==> src/rtl/tabla_pkg.sv <==
// Shared definitions for the tabla peer FSM and its driver.
// Contents: state width, state codes S0..S5, per-state {n,m} output codes,
// and the driver control-state type.
package tabla_pkg;

    localparam int unsigned STATE_W = 3;
    localparam int unsigned CNT_W   = 8;
    localparam int unsigned STEP_W  = 3;

    typedef logic [STATE_W-1:0] state_t;

    localparam state_t S0 = 3'd0;
    localparam state_t S1 = 3'd1;
    localparam state_t S2 = 3'd2;
    localparam state_t S3 = 3'd3;
    localparam state_t S4 = 3'd4;
    localparam state_t S5 = 3'd5;

    // Moore output codes {n,m} per state
    localparam logic [1:0] NM_S0 = 2'b10;
    localparam logic [1:0] NM_S1 = 2'b00;
    localparam logic [1:0] NM_S2 = 2'b11;
    localparam logic [1:0] NM_S3 = 2'b10;
    localparam logic [1:0] NM_S4 = 2'b01;
    localparam logic [1:0] NM_S5 = 2'b00;

    typedef enum logic {
        CTRL_IDLE = 1'b0,
        CTRL_BUSY = 1'b1
    } ctrl_t;

endpackage

==> src/rtl/tabla_model.sv <==
// Combinational next-state and Moore output function of the tabla peer.
// Ports: state (current), a/b (peer inputs) -> next_state, nm ({n,m}).
module tabla_model
    import tabla_pkg::*;
(
    input  state_t     state,
    input  logic       a,
    input  logic       b,
    output state_t     next_state,
    output logic [1:0] nm
);

    always_comb begin
        next_state = S0;
        nm         = 2'b00;
        case (state)
            S0: begin
                nm         = NM_S0;
                next_state = a ? S1 : S0;
            end
            S1: begin
                nm         = NM_S1;
                next_state = S2;
            end
            S2: begin
                nm = NM_S2;
                if (~a & b) begin
                    next_state = S3;
                end else if (a & ~b) begin
                    next_state = S4;
                end else begin
                    next_state = S2;
                end
            end
            S3: begin
                nm         = NM_S3;
                next_state = (a & b) ? S0 : S3;
            end
            S4: begin
                nm         = NM_S4;
                next_state = b ? S3 : S5;
            end
            S5: begin
                nm         = NM_S5;
                next_state = S0;
            end
            default: begin
                nm         = 2'b00;
                next_state = S0;
            end
        endcase
    end

endmodule

==> src/rtl/tabla_driver.sv <==
// Active driver for the tabla peer FSM: accepts a target-state request,
// steers a/b along the shortest path, shadows the peer state and checks
// the peer's {n,m} against the shadow every cycle.
// Ports: clk, rst_b (async active-low); req_valid/req_target/req_ready
// request handshake; a/b drive to peer; n/m peer outputs; done/steps
// completion; bad_req rejected target; err/err_cnt output mismatch.
module tabla_driver
    import tabla_pkg::*;
(
    input  logic              clk,
    input  logic              rst_b,
    input  logic              req_valid,
    input  logic [2:0]        req_target,
    output logic              req_ready,
    output logic              a,
    output logic              b,
    input  logic              n,
    input  logic              m,
    output logic              done,
    output logic              bad_req,
    output logic [STEP_W-1:0] steps,
    output logic              err,
    output logic [CNT_W-1:0]  err_cnt
);

    ctrl_t             ctrl_q;
    ctrl_t             ctrl_d;
    state_t            shadow;
    state_t            shadow_nx;
    state_t            target;
    logic [STEP_W-1:0] step_cnt;
    logic [1:0]        shadow_nm;
    logic [1:0]        ab_c;
    logic              busy;
    logic              accept;
    logic              target_ok;
    logic              hit;
    logic              mismatch;

    assign busy      = (ctrl_q == CTRL_BUSY);
    assign accept    = req_valid & req_ready;
    assign target_ok = (state_t'(req_target) <= S5);
    assign hit       = busy & (shadow == target);
    assign mismatch  = ({n, m} != shadow_nm);

    // Same transition function as the peer, evaluated on what we drive
    tabla_model u_model (
        .state      (shadow),
        .a          (ab_c[1]),
        .b          (ab_c[0]),
        .next_state (shadow_nx),
        .nm         (shadow_nm)
    );

    // Control state register
    always_ff @(posedge clk or negedge rst_b) begin
        if (!rst_b) begin
            ctrl_q <= CTRL_IDLE;
        end else begin
            ctrl_q <= ctrl_d;
        end
    end

    // Control next-state
    always_comb begin
        ctrl_d = ctrl_q;
        case (ctrl_q)
            CTRL_IDLE: if (accept && target_ok) ctrl_d = CTRL_BUSY;
            CTRL_BUSY: if (hit)                 ctrl_d = CTRL_IDLE;
            default:                            ctrl_d = CTRL_IDLE;
        endcase
    end

    // Control outputs: shortest-path routing while busy, 00 when idle
    always_comb begin
        ab_c      = 2'b00;
        req_ready = (ctrl_q == CTRL_IDLE);
        if (ctrl_q == CTRL_BUSY) begin
            case (shadow)
                S0:      ab_c = (target == S0) ? 2'b00 : 2'b10;
                S1:      ab_c = 2'b00;
                S2: begin
                    if (target == S2) begin
                        ab_c = 2'b00;
                    end else if (target == S4 || target == S5) begin
                        ab_c = 2'b10;
                    end else begin
                        ab_c = 2'b01;
                    end
                end
                S3:      ab_c = (target == S3) ? 2'b00 : 2'b11;
                S4:      ab_c = (target == S3) ? 2'b01 : 2'b00;
                default: ab_c = 2'b00;
            endcase
        end
    end

    assign a = ab_c[1];
    assign b = ab_c[0];

    // Shadow, request latch, step counter and completion reporting
    always_ff @(posedge clk or negedge rst_b) begin
        if (!rst_b) begin
            shadow   <= S0;
            target   <= S0;
            step_cnt <= '0;
            steps    <= '0;
            done     <= 1'b0;
            bad_req  <= 1'b0;
        end else begin
            // Shadow follows every edge, including idle and completion edges
            shadow  <= shadow_nx;
            done    <= hit;
            bad_req <= accept & ~target_ok;
            if (accept && target_ok) begin
                target   <= state_t'(req_target);
                step_cnt <= '0;
            end else if (busy && !hit) begin
                step_cnt <= step_cnt + STEP_W'(1);
            end
            if (hit) begin
                steps <= step_cnt;
            end
        end
    end

    // Output checker with saturating mismatch counter
    always_ff @(posedge clk or negedge rst_b) begin
        if (!rst_b) begin
            err     <= 1'b0;
            err_cnt <= '0;
        end else begin
            err <= mismatch;
            if (mismatch && (err_cnt != {CNT_W{1'b1}})) begin
                err_cnt <= err_cnt + CNT_W'(1);
            end
        end
    end

endmodule

==> config.mk <==
export PLATFORM = asap7
export DESIGN_NAME = tabla_driver
export DESIGN_NICKNAME = d
export VERILOG_FILES = /design/src/rtl/tabla_pkg.sv /design/src/rtl/tabla_model.sv /design/src/rtl/tabla_driver.sv
export SDC_FILE = /design/constraint.sdc
export NUM_CORES = 1
export LEC_CHECK = 0
export ABC_AREA = 0
export BUFFER_PORTS_ARGS = -buffer_cell BUFx4_ASAP7_75t_R
export CAP_MARGIN = 0
export CORE_ASPECT_RATIO = 0.9
export CORE_MARGIN = 2
export CORE_UTILIZATION = 25
export CORNER = BC
export DETAILED_ROUTE_END_ITERATION = 10
export SLEW_MARGIN = 5
export SYNTH_ARGS = -nofsm -noshare
export SYNTH_HDL_FRONTEND = slang
export SYNTH_HIERARCHICAL = 1
export SYNTH_MINIMUM_KEEP_SIZE = 0
export SYNTH_SLANG_ARGS = --single-unit
==> constraint.sdc <==
# times in ps, capacitances in fF
create_clock -name clk -period 294 [get_ports clk]
set_clock_uncertainty 5 [all_clocks]
set_input_delay 44.1 -clock clk [delete_from_list [all_inputs] [get_ports clk]]
set_output_delay 44.1 -clock clk [all_outputs]
set_load 2 [all_outputs]
## Yosys cells after proc, flatten, opt, wreduce, memory -nomap -nowiden

Index checks and enable logic that the tools add are counted.

- Register bits: 24
- Bits of input ports: 8
- Output and inout bits: 17

- Add/subtract/negate cells: 2
- Order comparisons: 1
- Equality and inequality tests: 11
- Muxes and demuxes: 19
- Bitwise operators: 10
- Reductions and logical operators: 9

Operators by type and width:

| operator | count |
|---|---|
| $mux 3 | 5 |
| $pmux 3 s5 | 1 |
| $eq 3x2->1 const B | 4 |
| $mux 2 | 6 |
| $eq 3x3->1 const B | 3 |
| $add 8x1->8 const B | 1 |
| $ne 8x8->1 const B | 1 |
| $pmux 2 s4 | 1 |
| $and 1x1->1 | 6 |
| $logic_not 3->1 | 2 |
| $pmux 2 s3 | 1 |
| $mux 1 | 4 |
| $not 1->1 | 4 |
| $add 3x1->3 const B | 1 |
| $eq 3x1->1 const B | 1 |
| $eq 3x3->1 | 1 |
| $le 3x3->1 const B | 1 |
| $logic_and 1x1->1 | 3 |
| $ne 2x2->1 | 1 |
| $pmux 1 s2 | 1 |
| $reduce_bool 2->1 | 1 |
| $reduce_or 2->1 | 1 |
| $logic_not 1->1 | 1 |
| $logic_or 1x1->1 | 1 |

## Longest topological paths before layout

Gate-level depths: netlist (run 1).

- Depth after elaboration: 11
- Mapped depth: 9

## By module

The synthesis (run 1) kept the hierarchy.

By module, submodules not included:

| module | times used | cells an instance | area each (µm²) | seq. area each (µm²) |
|---|---|---|---|---|
| tabla_driver | 1 | 126 | 18.444 | 9.098 |
| tabla_model | 1 | 19 | 1.720 | 0.000 |

## Least setup slack after synthesis (run 1)

OpenSTA, ideal clock, no wires.

- Path type: flip-flop to flip-flop
- Start point: register shadow[1]
- End point: register err_cnt[3]
- Library setup time: 15.2 ps
- Data arrival time: 211.6 ps
- Required time: 273.8 ps
- Slack: 62.2 ps
- Cell stages (with the launch flop): 9
- Buffers on the path: 0
- Clock period less this slack: 231.8 ps
- Cells stage by stage: DFFASRHQNx1 INVx1 AND2x2 OA21x2 XNOR2x1 AND2x4 OR3x1 OR3x1 AOI22x1

- Word-level cells in the longest chain between the ends: 5
- Elaborated cells on any way between the ends: 8
- Those cells by class: eq/ne (4); mux (1); reduce/logical (3)

Ends and longest elaborated chain:

| what | RTL line | RTL |
|---|---|---|
| from (decl) | tabla_driver.sv:28 | `state_t shadow;` |
| from (signal assigned) | tabla_driver.sv:112 | `shadow <= shadow_nx;` |
| $eq 3x2->1 or $logic_not 3->1 (tied branches) | tabla_model.sv:16 | `case (state)` |
| $reduce_or 2->1 (no line) | -- |  |
| $pmux 2 s3 (*) | tabla_model.sv:16 |  |
| via shadow_nm[0] | tabla_driver.sv:32 | `logic [1:0] shadow_nm;` |
| $ne 2x2->1 (*) | tabla_driver.sv:44 | `assign mismatch = ({n, m} != shadow_nm);` |
| $logic_and 1x1->1 (*) | tabla_driver.sv:134 | `if (mismatch && (err_cnt != {CNT_W{1'b1}})) begin` |
| to (signal assigned) | tabla_driver.sv:135 | `err_cnt <= err_cnt + CNT_W'(1);` |
| to (decl) | tabla_driver.sv:23 | `output logic [CNT_W-1:0] err_cnt` |

The timed path passes the listed nets; every way through them passes the cells marked *.
A chain may end at the register's enable or synchronous reset.

## Final worst setup path (run 1)

- Start point: register target[2]
- End point: output port a

- Word-level cells in the longest chain between the ends: 6
- Elaborated cells on any way between the ends: 12
- Those cells by class: eq/ne (4); mux (6); reduce/logical (2)

Ends and longest elaborated chain:

| what | RTL line | RTL |
|---|---|---|
| from (decl) | tabla_driver.sv:30 | `state_t target;` |
| from (signal assigned) | tabla_driver.sv:116 | `target <= state_t'(req_target);` |
| $eq 3x3->1 | tabla_driver.sv:85 | `end else if (target == S4 \|\| target == S5) begin` |
| $logic_or 1x1->1 | tabla_driver.sv:85 |  |
| $mux 2 | tabla_driver.sv:85 |  |
| $mux 2 | tabla_driver.sv:83 | `if (target == S2) begin` |
| $pmux 2 s4 (*) | tabla_driver.sv:79 | `case (shadow)` |
| $mux 2 (*) | tabla_driver.sv:78 | `if (ctrl_q == CTRL_BUSY) begin` |
| to (decl) | tabla_driver.sv:15 | `output logic a,` |

Every way passes the cells marked *; elsewhere a longest branch is shown, timed or not.

==> summary.md, run 1 <==
| Metric | Value |
|---|---|
| Run status | finished clean |
| TritonCTS clock tree | done |
| Worst Tran Pin Value | 54.1 ps |
| Post CTS Setup Buffer Count | 0 |
| Synth top area cells | DFFASRHQNx1, INVx1, OA21x2 |
| Max_cap viols | 0 |
| First-pass GRT wire length | 599 um |
| Clock-pin slew on the worst setup and hold paths | 33 ps |
| WS Path Type | flop to primary output |
| Crit. path cell count | 6 |
| Total track usage | 0.0272 |
| Mapped Cells | 145 |
| FF-to-FF path depth | 9 |
| Die width | 13.5 um |
| Max Freq | 3.63 GHz |
| Max Root-Sink Buffers | 2 |
| Cell family with the largest share of critical-path delay | compound AO/OA/AOI/OAI gates |
| PnR Total Power | 338 uW |
| Pwr/cell area | 13300 nW/um2 |
| Period minus WS final | 275 ps |
| Worst VDD drop | 3.89 mV |
| Drt pass-1 iters | 2 |
| Dpl hpwl | 290 um |
| Startpoint Class | flop |
| # rows | 30 |
| Syn-to-layout area delta | 26.0% |
| Multi-input gate area | 9.36 um2 |
| CP Capture Type | primary output |
| IO Port Bufs | 24 |
| Fillers | 371 |
| Reg2Reg Capture Point | err_cnt[3]$_DFFE_PN0P_ |
| Initial core utilization | 0.265 |
| Vias in the first global route | 1289 |
| CP max FO | 5 |
| H-Tree Depth | 1 |
| Leakage | 0.0149 uW |
| Min-delay worst type | input pin to asynchronous set/reset pin |
| Crit. Startpoint | target[2]$_DFFE_PN0P_ |
| Layout Utilization | 0.334 |
| Yosys top cell by area | DFFASRHQNx1 |
| Placed Area | 25.1 um2 |
| Synthesis Warnings | 33 |
| Critical Path End | a |
| CTS hold repair buffers | 0 |
| DRT iter0 DRCs | 14 |
| Ant. Diodes | 0 |
| Seq/Total Area, Yosys | 0.451 |
| Area occupied by registers | 9.10 um2 |
| GP Congestion | 0.531 |
| Seq cells post-synth | 24 |
| Worst EP required | 245 ps |
| Largest net degree at the start of global routing | 25 |
| Post-route cell area | 25.4 um2 |
| Die height | 12.5 um |
| Period utilisation layout | 0.937 |
| Largest stage delay, worst path | 58 ps |
| Worst-skew pair later-pin latency | 37 ps |
| Remaining Overflow, GRT | 0 |
| Share of cells above drive strength 1 | 0.335 |
| Final TNS setup | 0 ps |
| Post-route DRC | 0 |
| Most used cell, CP | OA211x2 |
| RSZ-0062 raised after global routing | no |
| R2R Path Start | shadow[2]$_DFF_PN0_ |
| Reg2reg setup slack | 49 ps |
| Antenna Nets Post-Route | 0 |
| Buf/Inv on CP | 2 |
| Yosys cell types | 29 |
| Syn Std Cell Area | 20.2 um2 |
| Vias/cell | 5.39 |
| WL final | 359 um |
| Core Footprint | 76.1 um2 |
| CP Data Arrival Time | 226 ps |
| Routed via count | 1369 |
| Slew headroom | 0.831 |
| Setup-failing EPs final | 0 |
| Final #Nets | 203 |
| Num Clock Sinks | 24 |
| Post-synth top area share | 0.451 |
| Syn_area_per_cell | 0.139 um2 |
| Worst path cell trace | INVx1 > OR3x1 > OA21x2 > OA211x2 > OA211x2 > BUFx4 |
| Post_cts resized | 0 |
| Hold Vio Cnt, Final | 0 |
| # IOs | 25 |
| Drt wl/cell | 1.41 um |
| Most frequent cells in the layout | INVx1, DFFASRHQNx1, TIEHIx1, BUFx4, OA21x2 |
| Final Max Tran Viols | 0 |
| Commonest non-fill, non-tap cell in the layout | INVx1 |
| Slowest cell on crit path | DFFASRHQNx1 |
| TritonCTS Buffers | 3 |
| CTS root buf | BUFx2 |
| Die Area | 169 um2 |
## cell usage after synthesis
cell / instances
AND3x1: 6
BUFx6f: 1
OR2x2: 1
TIEHIx1: 1
INVx1: 28
AO21x2: 2
AND3x2: 1
XOR2x1: 1
AO21x1: 3
OAI22x1: 1
NOR2x1: 7
AND2x4: 2
NAND3x1: 1
XNOR2x2: 5
AOI22x1: 1
AND4x1: 2
AO32x1: 2
OA211x2: 4
OA21x2: 12
OR3x1: 8
NAND2x1: 7
OR4x1: 5
AND2x2: 7
OAI21x1: 7
BUFx3: 2
DFFASRHQNx1: 24
XNOR2x1: 2
OR2x4: 1
BUFx4f: 1
## metal layers
layer,wire length [um],up-vias,global-route usage
M5,19,0,0.0113
M2,147,761,0.0581
M4,25,20,0.0127
M7,0,-,0
M6,0,0,0
M3,166,46,0.0510
M1,-,542,-
## per-stage QoR
stage	std cells	setup slack (ps)	hold slack [ps]
2_1_floorplan	168	62.2	22.2
3_3_place_gp	250	56.7	38.5
3_5_place_dp	250	53.3	39.5
4_1_cts	254	16.6	4.23
5_1_grt	254	10.8	1.92
6_report	254	18.6	3.28
## state kept, by name, summed over array words and instances, names as in the netlist
register  flops
steps         3
target        3
err           1
done          1
bad_req       1
step_cnt      3
busy          1
shadow        3
err_cnt       8
## logic make-up after synthesis
logic type             count (synthesis)  share of synthesized area
buffers and inverters                 32                     0.0824
XOR/XNOR                               8                     0.0658
flip-flops                            24                      0.451
AND/OR/NAND/NOR                       48                      0.225
other                                  1                    0.00217
AO/OA/AOI/OAI                         32                      0.174
## how the worst min path moves through the flow
| stage | start | endpoint | slack, ps | depth (start not counted) |
|---|---|---|---|---|
| 6_report | rst_b | shadow[0]$_DFF_PN0_ | 3 | 1 |
| 2_1_floorplan | rst_b | bad_req$_DFF_PN0_ | 22 | 0 |
| 3_3_place_gp | err_cnt[3]$_DFFE_PN0P_ | err_cnt[3]$_DFFE_PN0P_ | 39 | 1 |
| 4_1_cts | rst_b | target[2]$_DFFE_PN0P_ | 4 | 1 |
| 5_1_grt | rst_b | target[1]$_DFFE_PN0P_ | 2 | 1 |
| 3_5_place_dp | err_cnt[3]$_DFFE_PN0P_ | err_cnt[3]$_DFFE_PN0P_ | 39 | 1 |
## layout make-up
| cell class | instances | share of cell area |
|---|---|---|
| inverters | 28 | 0.0482 |
| well taps | 60 | 0.0689 |
| flip-flops and latches | 24 | 0.358 |
| multi-input cells | 88 | 0.369 |
| clock buffers | 3 | 0.00861 |
| tie cells | 24 | 0.0413 |
| clock inverters | 1 | 0.00287 |
| repair buffers | 26 | 0.103 |
## report_power, final
group	internal, uW	leakage (uW)	switching (uW)	total, uW
Sequential	126	0.00282	29.4	155
Combinational	74.3	0.0119	53.0	127
Clock	16.0	0.000179	39.5	55.5
(Power assumes the default switching activity.)
==> inputs of run 2 (changes only) <==
- CORE_UTILIZATION: 25 -> 34
==> summary.md, run 2 (synthesis results as in run 1) <==
| Metric | Value |
|---|---|
| H-Tree Depth | 1 (unchanged) |
| Post_cts resized | 0 (unchanged) |
| Worst Tran Pin Value | 55.7 ps (was 54.1 ps) |
| Die height | 11.3 um (was 12.5 um) |
| # IOs | 25 (unchanged) |
| Final hold slack | 3.10 ps (was 3.28 ps) |
| Min-delay worst type | input pin to asynchronous set/reset pin (unchanged) |
| Remaining Overflow, GRT | 0 (unchanged) |
| Drt wl/cell | 1.48 um (was 1.41 um) |
| IO Port Bufs | 24 (unchanged) |
| CTS root buf | BUFx2 (unchanged) |
| TritonCTS clock tree | done (unchanged) |
| Worst VDD drop | 2.99 mV (was 3.89 mV) |
| Final TNS setup | 0 ps (unchanged) |
| Share of cells above drive strength 1 | 0.332 (was 0.335) |
| Initial core utilization | 0.357 (was 0.265) |
| Drt pass-1 iters | 2 (unchanged) |
| WS Path Type | flop to primary output (unchanged) |
| Slew headroom | 0.826 (was 0.831) |
| Hold Vio Cnt, Final | 0 (unchanged) |
| Vias/cell | 5.60 (was 5.39) |
| Startpoint Class | flop (unchanged) |
| Biggest register | err_cnt (unchanged) |
| Max_cap viols | 0 (unchanged) |
| CTS hold repair buffers | 0 (unchanged) |
| Final Max Tran Viols | 0 (unchanged) |
| Pwr/cell area | 13900 nW/um2 (was 13300 nW/um2) |
| First-pass GRT wire length | 592 um (was 599 um) |
| TritonCTS Buffers | 3 (unchanged) |
| Period utilisation layout | 0.930 (was 0.937) |
| Die width | 12.1 um (was 13.5 um) |
| Total track usage | 0.0329 (was 0.0272) |
| Max Root-Sink Buffers | 2 (unchanged) |
| Run status | finished clean (unchanged) |
| # rows | 26 (was 30) |
| Most frequent cells in the layout | INVx1, DFFASRHQNx1, TIEHIx1, BUFx4, OA21x2 (unchanged) |
| Final #Nets | 202 (was 203) |
| Period minus WS final | 274 ps (was 275 ps) |
| Post-route DRC | 0 (unchanged) |
| Syn-to-layout area delta | 24.9% (was 26.0%) |
| Setup-failing EPs final | 0 (unchanged) |
| Commonest non-fill, non-tap cell in the layout | INVx1 (unchanged) |
| GP Congestion | 0.552 (was 0.531) |
| Core Footprint | 56.5 um2 (was 76.1 um2) |
| Fillers | 285 (was 371) |
| CP Capture Type | primary output (unchanged) |
| Num Clock Sinks | 24 (unchanged) |
| Die Area | 137 um2 (was 169 um2) |
| Post CTS Setup Buffer Count | 0 (unchanged) |
| WL final | 363 um (was 359 um) |
| Vias in the first global route | 1279 (was 1289) |
| Worst-skew pair later-pin latency | 36 ps (was 37 ps) |
| Max reg flops | 8 (unchanged) |
| CP max FO | 5 (unchanged) |
| Worst EP required | 245 ps (about the same) |
| DRT iter0 DRCs | 21 (was 14) |
| Antenna Nets Post-Route | 0 (unchanged) |
| RSZ-0062 raised after global routing | no (unchanged) |
| CP Data Arrival Time | 224 ps (was 226 ps) |
| Leakage | 0.0149 uW (about the same) |
| Clock-pin slew on the worst setup and hold paths | 32 ps (was 33 ps) |
| Routed via count | 1373 (was 1369) |
| Largest net degree at the start of global routing | 25 (unchanged) |
| Ant. Diodes | 0 (unchanged) |
| Dpl hpwl | 297 um (was 290 um) |
| Max Freq | 3.66 GHz (was 3.63 GHz) |
## run 2: cell types whose count changed in the layout (fill, tap and decap cells not counted), sizes merged
cell | previous run | this run
INV | 29 | 28
## run 2: worst max-delay path, stage by stage (launching register included)
cell and delay [ps]:
DFFASRHQNx1 58, INVx1 15, OR3x1 22, OA21x2 13, OA211x2 21, OA211x2 34
BUFx4 24
## run 2: through the flow
stage	instances	power, uW	utilization	area, um2	worst slack, ps
3_5_place_dp	241	288	0.439	24.8	51.9
6_report	245	351	0.446	25.2	20.5
2_1_floorplan	168	248	-	21.2	62.2
3_3_place_gp	241	285	0.439	24.8	57.4
5_1_grt	245	365	0.446	25.2	13.0
4_1_cts	245	354	0.446	25.2	19.2
## run 2: layer usage
| metal | part of all wire | wire length, um | track usage | up-vias |
|---|---|---|---|---|
| M1 | - | - | - | 539 |
| M2 | 0.38 | 138 | 0.0693 | 757 |
| M3 | 0.49 | 178 | 0.0659 | 63 |
| M4 | 0.072 | 26 | 0.00917 | 14 |
| M5 | 0.055 | 20 | 0.0159 | 0 |
| M6 | 0 | 0 | 0 | 0 |
| M7 | 0 | 0 | 0 | - |
## run 2: final cells by class
class | count | area [um2] | share of cell area
Multi-Input combinational cell | 88 | 9.36 | 0.372
Sequential cell | 24 | 9.10 | 0.361
Timing Repair Buffer | 25 | 2.54 | 0.101
Tap cell | 52 | 1.52 | 0.0602
Inverter | 28 | 1.22 | 0.0486
Tie cell | 24 | 1.05 | 0.0417
Clock buffer | 4 | 0.394 | 0.0156
## run 2: final timing paths
| kind | end | startpoint | slack, ps | cells after the start |
|---|---|---|---|---|
| setup / recovery | a | target[2]$_DFFE_PN0P_ | 20 | 6 |
| hold / removal | err_cnt[5]$_DFFE_PN0P_ | rst_b | 3 | 1 |
| setup reg to reg | err_cnt[3]$_DFFE_PN0P_ | shadow[1]$_DFF_PN0_ | 47 | 8 |
| hold reg to reg | err_cnt[3]$_DFFE_PN0P_ | err_cnt[3]$_DFFE_PN0P_ | 39 | 1 |
| max in group asynchronous | target[0]$_DFFE_PN0P_ | rst_b | 263 | 1 |
| min in group clk | bad_req$_DFF_PN0_ | req_target[1] | 17 | 2 |
## run 2: where the power goes
part	total (uW)	internal (uW)	switching, uW
Clock	67.4	29.3	38.1
Sequential	155	126	29.4
Combinational	128	74.4	53.8
==> inputs of run 3 (changes only) <==
- CTS_CLUSTER_SIZE: unset -> 30
- SYNTH_HIERARCHICAL: 1 -> unset
- SYNTH_MINIMUM_KEEP_SIZE: 0 -> unset
==> summary.md, run 3 <==
| Metric | Value |
|---|---|
| Run status | finished clean (unchanged) |
| Ys flop type | DFFASRHQNx1 (unchanged) |
| Clock-pin slew on the worst setup and hold paths | 30 ps (was 32 ps) |
| Leakage | 0.0143 uW (was 0.0149 uW) |
| RSZ-0062 raised after global routing | no (unchanged) |
| Post-synth top area share | 0.450 (was 0.451) |
| Ant. Diodes | 0 (unchanged) |
| Hold Vio Cnt, Final | 0 (unchanged) |
| Synth top area cells | DFFASRHQNx1, INVx1, OA21x2 (unchanged) |
| Largest net degree at the start of global routing | 25 (unchanged) |
| Worst VDD drop | 3.21 mV (was 2.99 mV) |
| DRT iter0 DRCs | 43 (was 21) |
| Slowest cell on crit path | DFFASRHQNx1 (unchanged) |
| Share of cells above drive strength 1 | 0.335 (was 0.332) |
| Largest stage delay, worst path | 56 ps (was 58 ps) |
| Period minus WS final | 267 ps (was 274 ps) |
| Worst Tran Pin Value | 62.0 ps (was 55.7 ps) |
| Num Clock Sinks | 24 (unchanged) |
| Slew headroom | 0.806 (was 0.826) |
| Placed Instances | 233 (was 241) |
| CP max FO | 5 (unchanged) |
| Worst EP required | 245 ps (about the same) |
| Synth top cells by count | DFFASRHQNx1, INVx1, OA21x2 (was INVx1, DFFASRHQNx1, OA21x2) |
| CTS hold repair buffers | 0 (unchanged) |
| Routed via count | 1297 (was 1373) |
| Syn_area_per_cell | 0.145 um2 (was 0.139 um2) |
| R2R Path Start | shadow[1]$_DFF_PN0_ (unchanged) |
| Gate power share | 0.350 (was 0.365) |
| CP Capture Type | primary output (unchanged) |
| CP Data Arrival Time | 218 ps (was 224 ps) |
| GR Util M2 | 0.0699 (was 0.0693) |
| Setup-failing EPs final | 0 (unchanged) |
| Core Footprint | 56.5 um2 (unchanged) |
| Most Crowded Layer GR | M2 (unchanged) |
| Global Route M4 Usage | 0.0172 (was 0.00917) |
| Max reg flops | 8 (unchanged) |
| # rows | 26 (unchanged) |
| Drt pass-1 iters | 2 (unchanged) |
| Switching Fraction | 0.325 (was 0.346) |
| Initial core utilization | 0.358 (was 0.357) |
| Syn-to-layout area delta | 23.5% (was 24.9%) |
| WS Path Type | flop to primary output (unchanged) |
| Vias/cell | 5.47 (was 5.60) |
| First-pass GRT wire length | 603 um (was 592 um) |
| Max_cap viols | 0 (unchanged) |
| Crit. Startpoint | target[2]$_DFFE_PN0P_ (unchanged) |
| # IOs | 25 (unchanged) |
| Period utilisation layout | 0.909 (was 0.930) |
| Remaining Overflow, GRT | 0 (unchanged) |
| Max Freq | 3.74 GHz (was 3.66 GHz) |
| Final #Nets | 194 (was 202) |
| Seq cells post-synth | 24 (unchanged) |
| Post_cts resized | 0 (unchanged) |
| Seq/Total Area, Yosys | 0.450 (was 0.451) |
| Final Max Tran Viols | 0 (unchanged) |
| Post-route DRC | 0 (unchanged) |
| TritonCTS Buffers | 3 (unchanged) |
| Die Area | 137 um2 (about the same) |
| Dpl hpwl | 281 um (was 297 um) |
| Async SR Flop Fraction | 1.00 (unchanged) |
| Total track usage | 0.0331 (was 0.0329) |
| Worst path cell trace | INVx1 > OR3x1 > OR4x2 > AND2x2 > NOR2x1 > BUFx4 (was INVx1 > OR3x1 > OA21x2 > OA211x2 > OA211x2 > BUFx4) |
| Worst-skew pair later-pin latency | 36 ps (about the same) |
| Global-route M3 utilization | 0.0675 (was 0.0659) |
| IO Port Bufs | 24 (unchanged) |
| Mapped Cells | 139 (was 145) |
| TritonCTS clock tree | done (unchanged) |
| Final TNS setup | 0 ps (unchanged) |
| Die width | 12.1 um (about the same) |
| P_sw | 105 uW (was 121 uW) |
| Most frequent cells in the layout | INVx1, DFFASRHQNx1, TIEHIx1, BUFx4, OA21x2 (unchanged) |
| WL final | 354 um (was 363 um) |
| Drt wl/cell | 1.49 um (was 1.48 um) |
| Biggest register | err_cnt (unchanged) |
| Clock share of power | 0.208 (was 0.192) |
| Startpoint Class | flop (unchanged) |
| Min-delay worst type | input pin to asynchronous set/reset pin (unchanged) |
| CTS root buf | BUFx2 (unchanged) |
| Die height | 11.3 um (about the same) |
| Vias in the first global route | 1265 (was 1279) |
| Synthesis Warnings | 1 (was 33) |
| Max Root-Sink Buffers | 2 (unchanged) |
| H-Tree Depth | 1 (unchanged) |
| Final hold slack | 2.80 ps (was 3.10 ps) |
| Yosys top cell by area | DFFASRHQNx1 (unchanged) |
| Post CTS Setup Buffer Count | 0 (unchanged) |
| Internal power | 218 uW (was 229 uW) |
| Antenna Nets Post-Route | 0 (unchanged) |
| Reg power frac | 0.443 (was 0.442) |
| Yosys cell types | 30 (was 29) |
| Pwr/cell area | 13000 nW/um2 (was 13900 nW/um2) |
| Fin cells | 237 (was 245) |
| GP Congestion | 0.527 (was 0.552) |
| Syn Std Cell Area | 20.2 um2 (about the same) |
==> run 3: cell count changes after synthesis, sizes merged, moves of 3 or more <==
| cell | delta |
|---|---|
| AND3 | -4 |
| OR3 | +3 |
| AND4 | +3 |
| INV | -3 |
| AND2 | -3 |
==> run 3: cell type report <==
class	instances	area (um2)
clock buffer	4	0.394
fill	283	31.5
inverter	25	1.15
multi-input combinational	83	9.23
sequential	24	9.10
tap	52	1.52
tie	24	1.05
timing repair buffer	25	2.54
==> run 3: path summary, 6_finish.rpt <==
path	endpoint	slack, ps	depth (start not counted)
max in group asynchronous	target[0]$_DFFE_PN0P_	264	1
hold reg to reg	err_cnt[7]$_DFFE_PN0P_	37	1
setup / recovery	b	27	6
hold / removal	err_cnt[6]$_DFFE_PN0P_	3	1
setup reg to reg	err_cnt[2]$_DFFE_PN0P_	66	6
min in group clk	bad_req$_DFF_PN0_	15	2
==> run 3: power groups by stage <==
stage,clock network (uW),logic [uW],registers [uW]
after CTS,69.4,115,144
after detailed placement,0,115,147
after global routing,71.5,120,145
final,67.2,113,143
after global placement,0,114,147
after floorplan,0,72.9,144
==> run 3: logic make-up (layout without fill, tap and decap cells) <==
family	after synthesis	after routing	synth area share
AOI/OAI and AO/OA	25	25	0.132
DFF	24	24	0.450
and+or+nand+nor	47	47	0.234
other	1	24	0.00216
xor gates and xnor gates	11	11	0.0908
buffers and inverters	31	54	0.0916
==> run 3: stage by stage <==
stage	setup slack [ps]	instance area (um2)	total power, uW	utilization
5_1_grt	20.2	25.0	337	0.442
3_3_place_gp	72.7	24.6	260	0.435
6_report	26.9	25.0	324	0.442
4_1_cts	25.2	25.0	328	0.442
3_5_place_dp	69.8	24.6	262	0.435
2_1_floorplan	92.3	21.2	217	-
==> run 3: routing by layer <==
layer	part of all wire	routed length, um
M2	0.38	134
M5	0.025	9
M7	0	0
M6	0	0
M4	0.085	30
M3	0.51	179
==> run 3: worst max-delay path: cells and delay by family, from the launching register on <==
| kind | cells | cell delay (ps) |
|---|---|---|
| buffers and inverters | 2 | 39 |
| flip-flops | 1 | 56 |
| AND/OR/NAND/NOR | 4 | 86 |
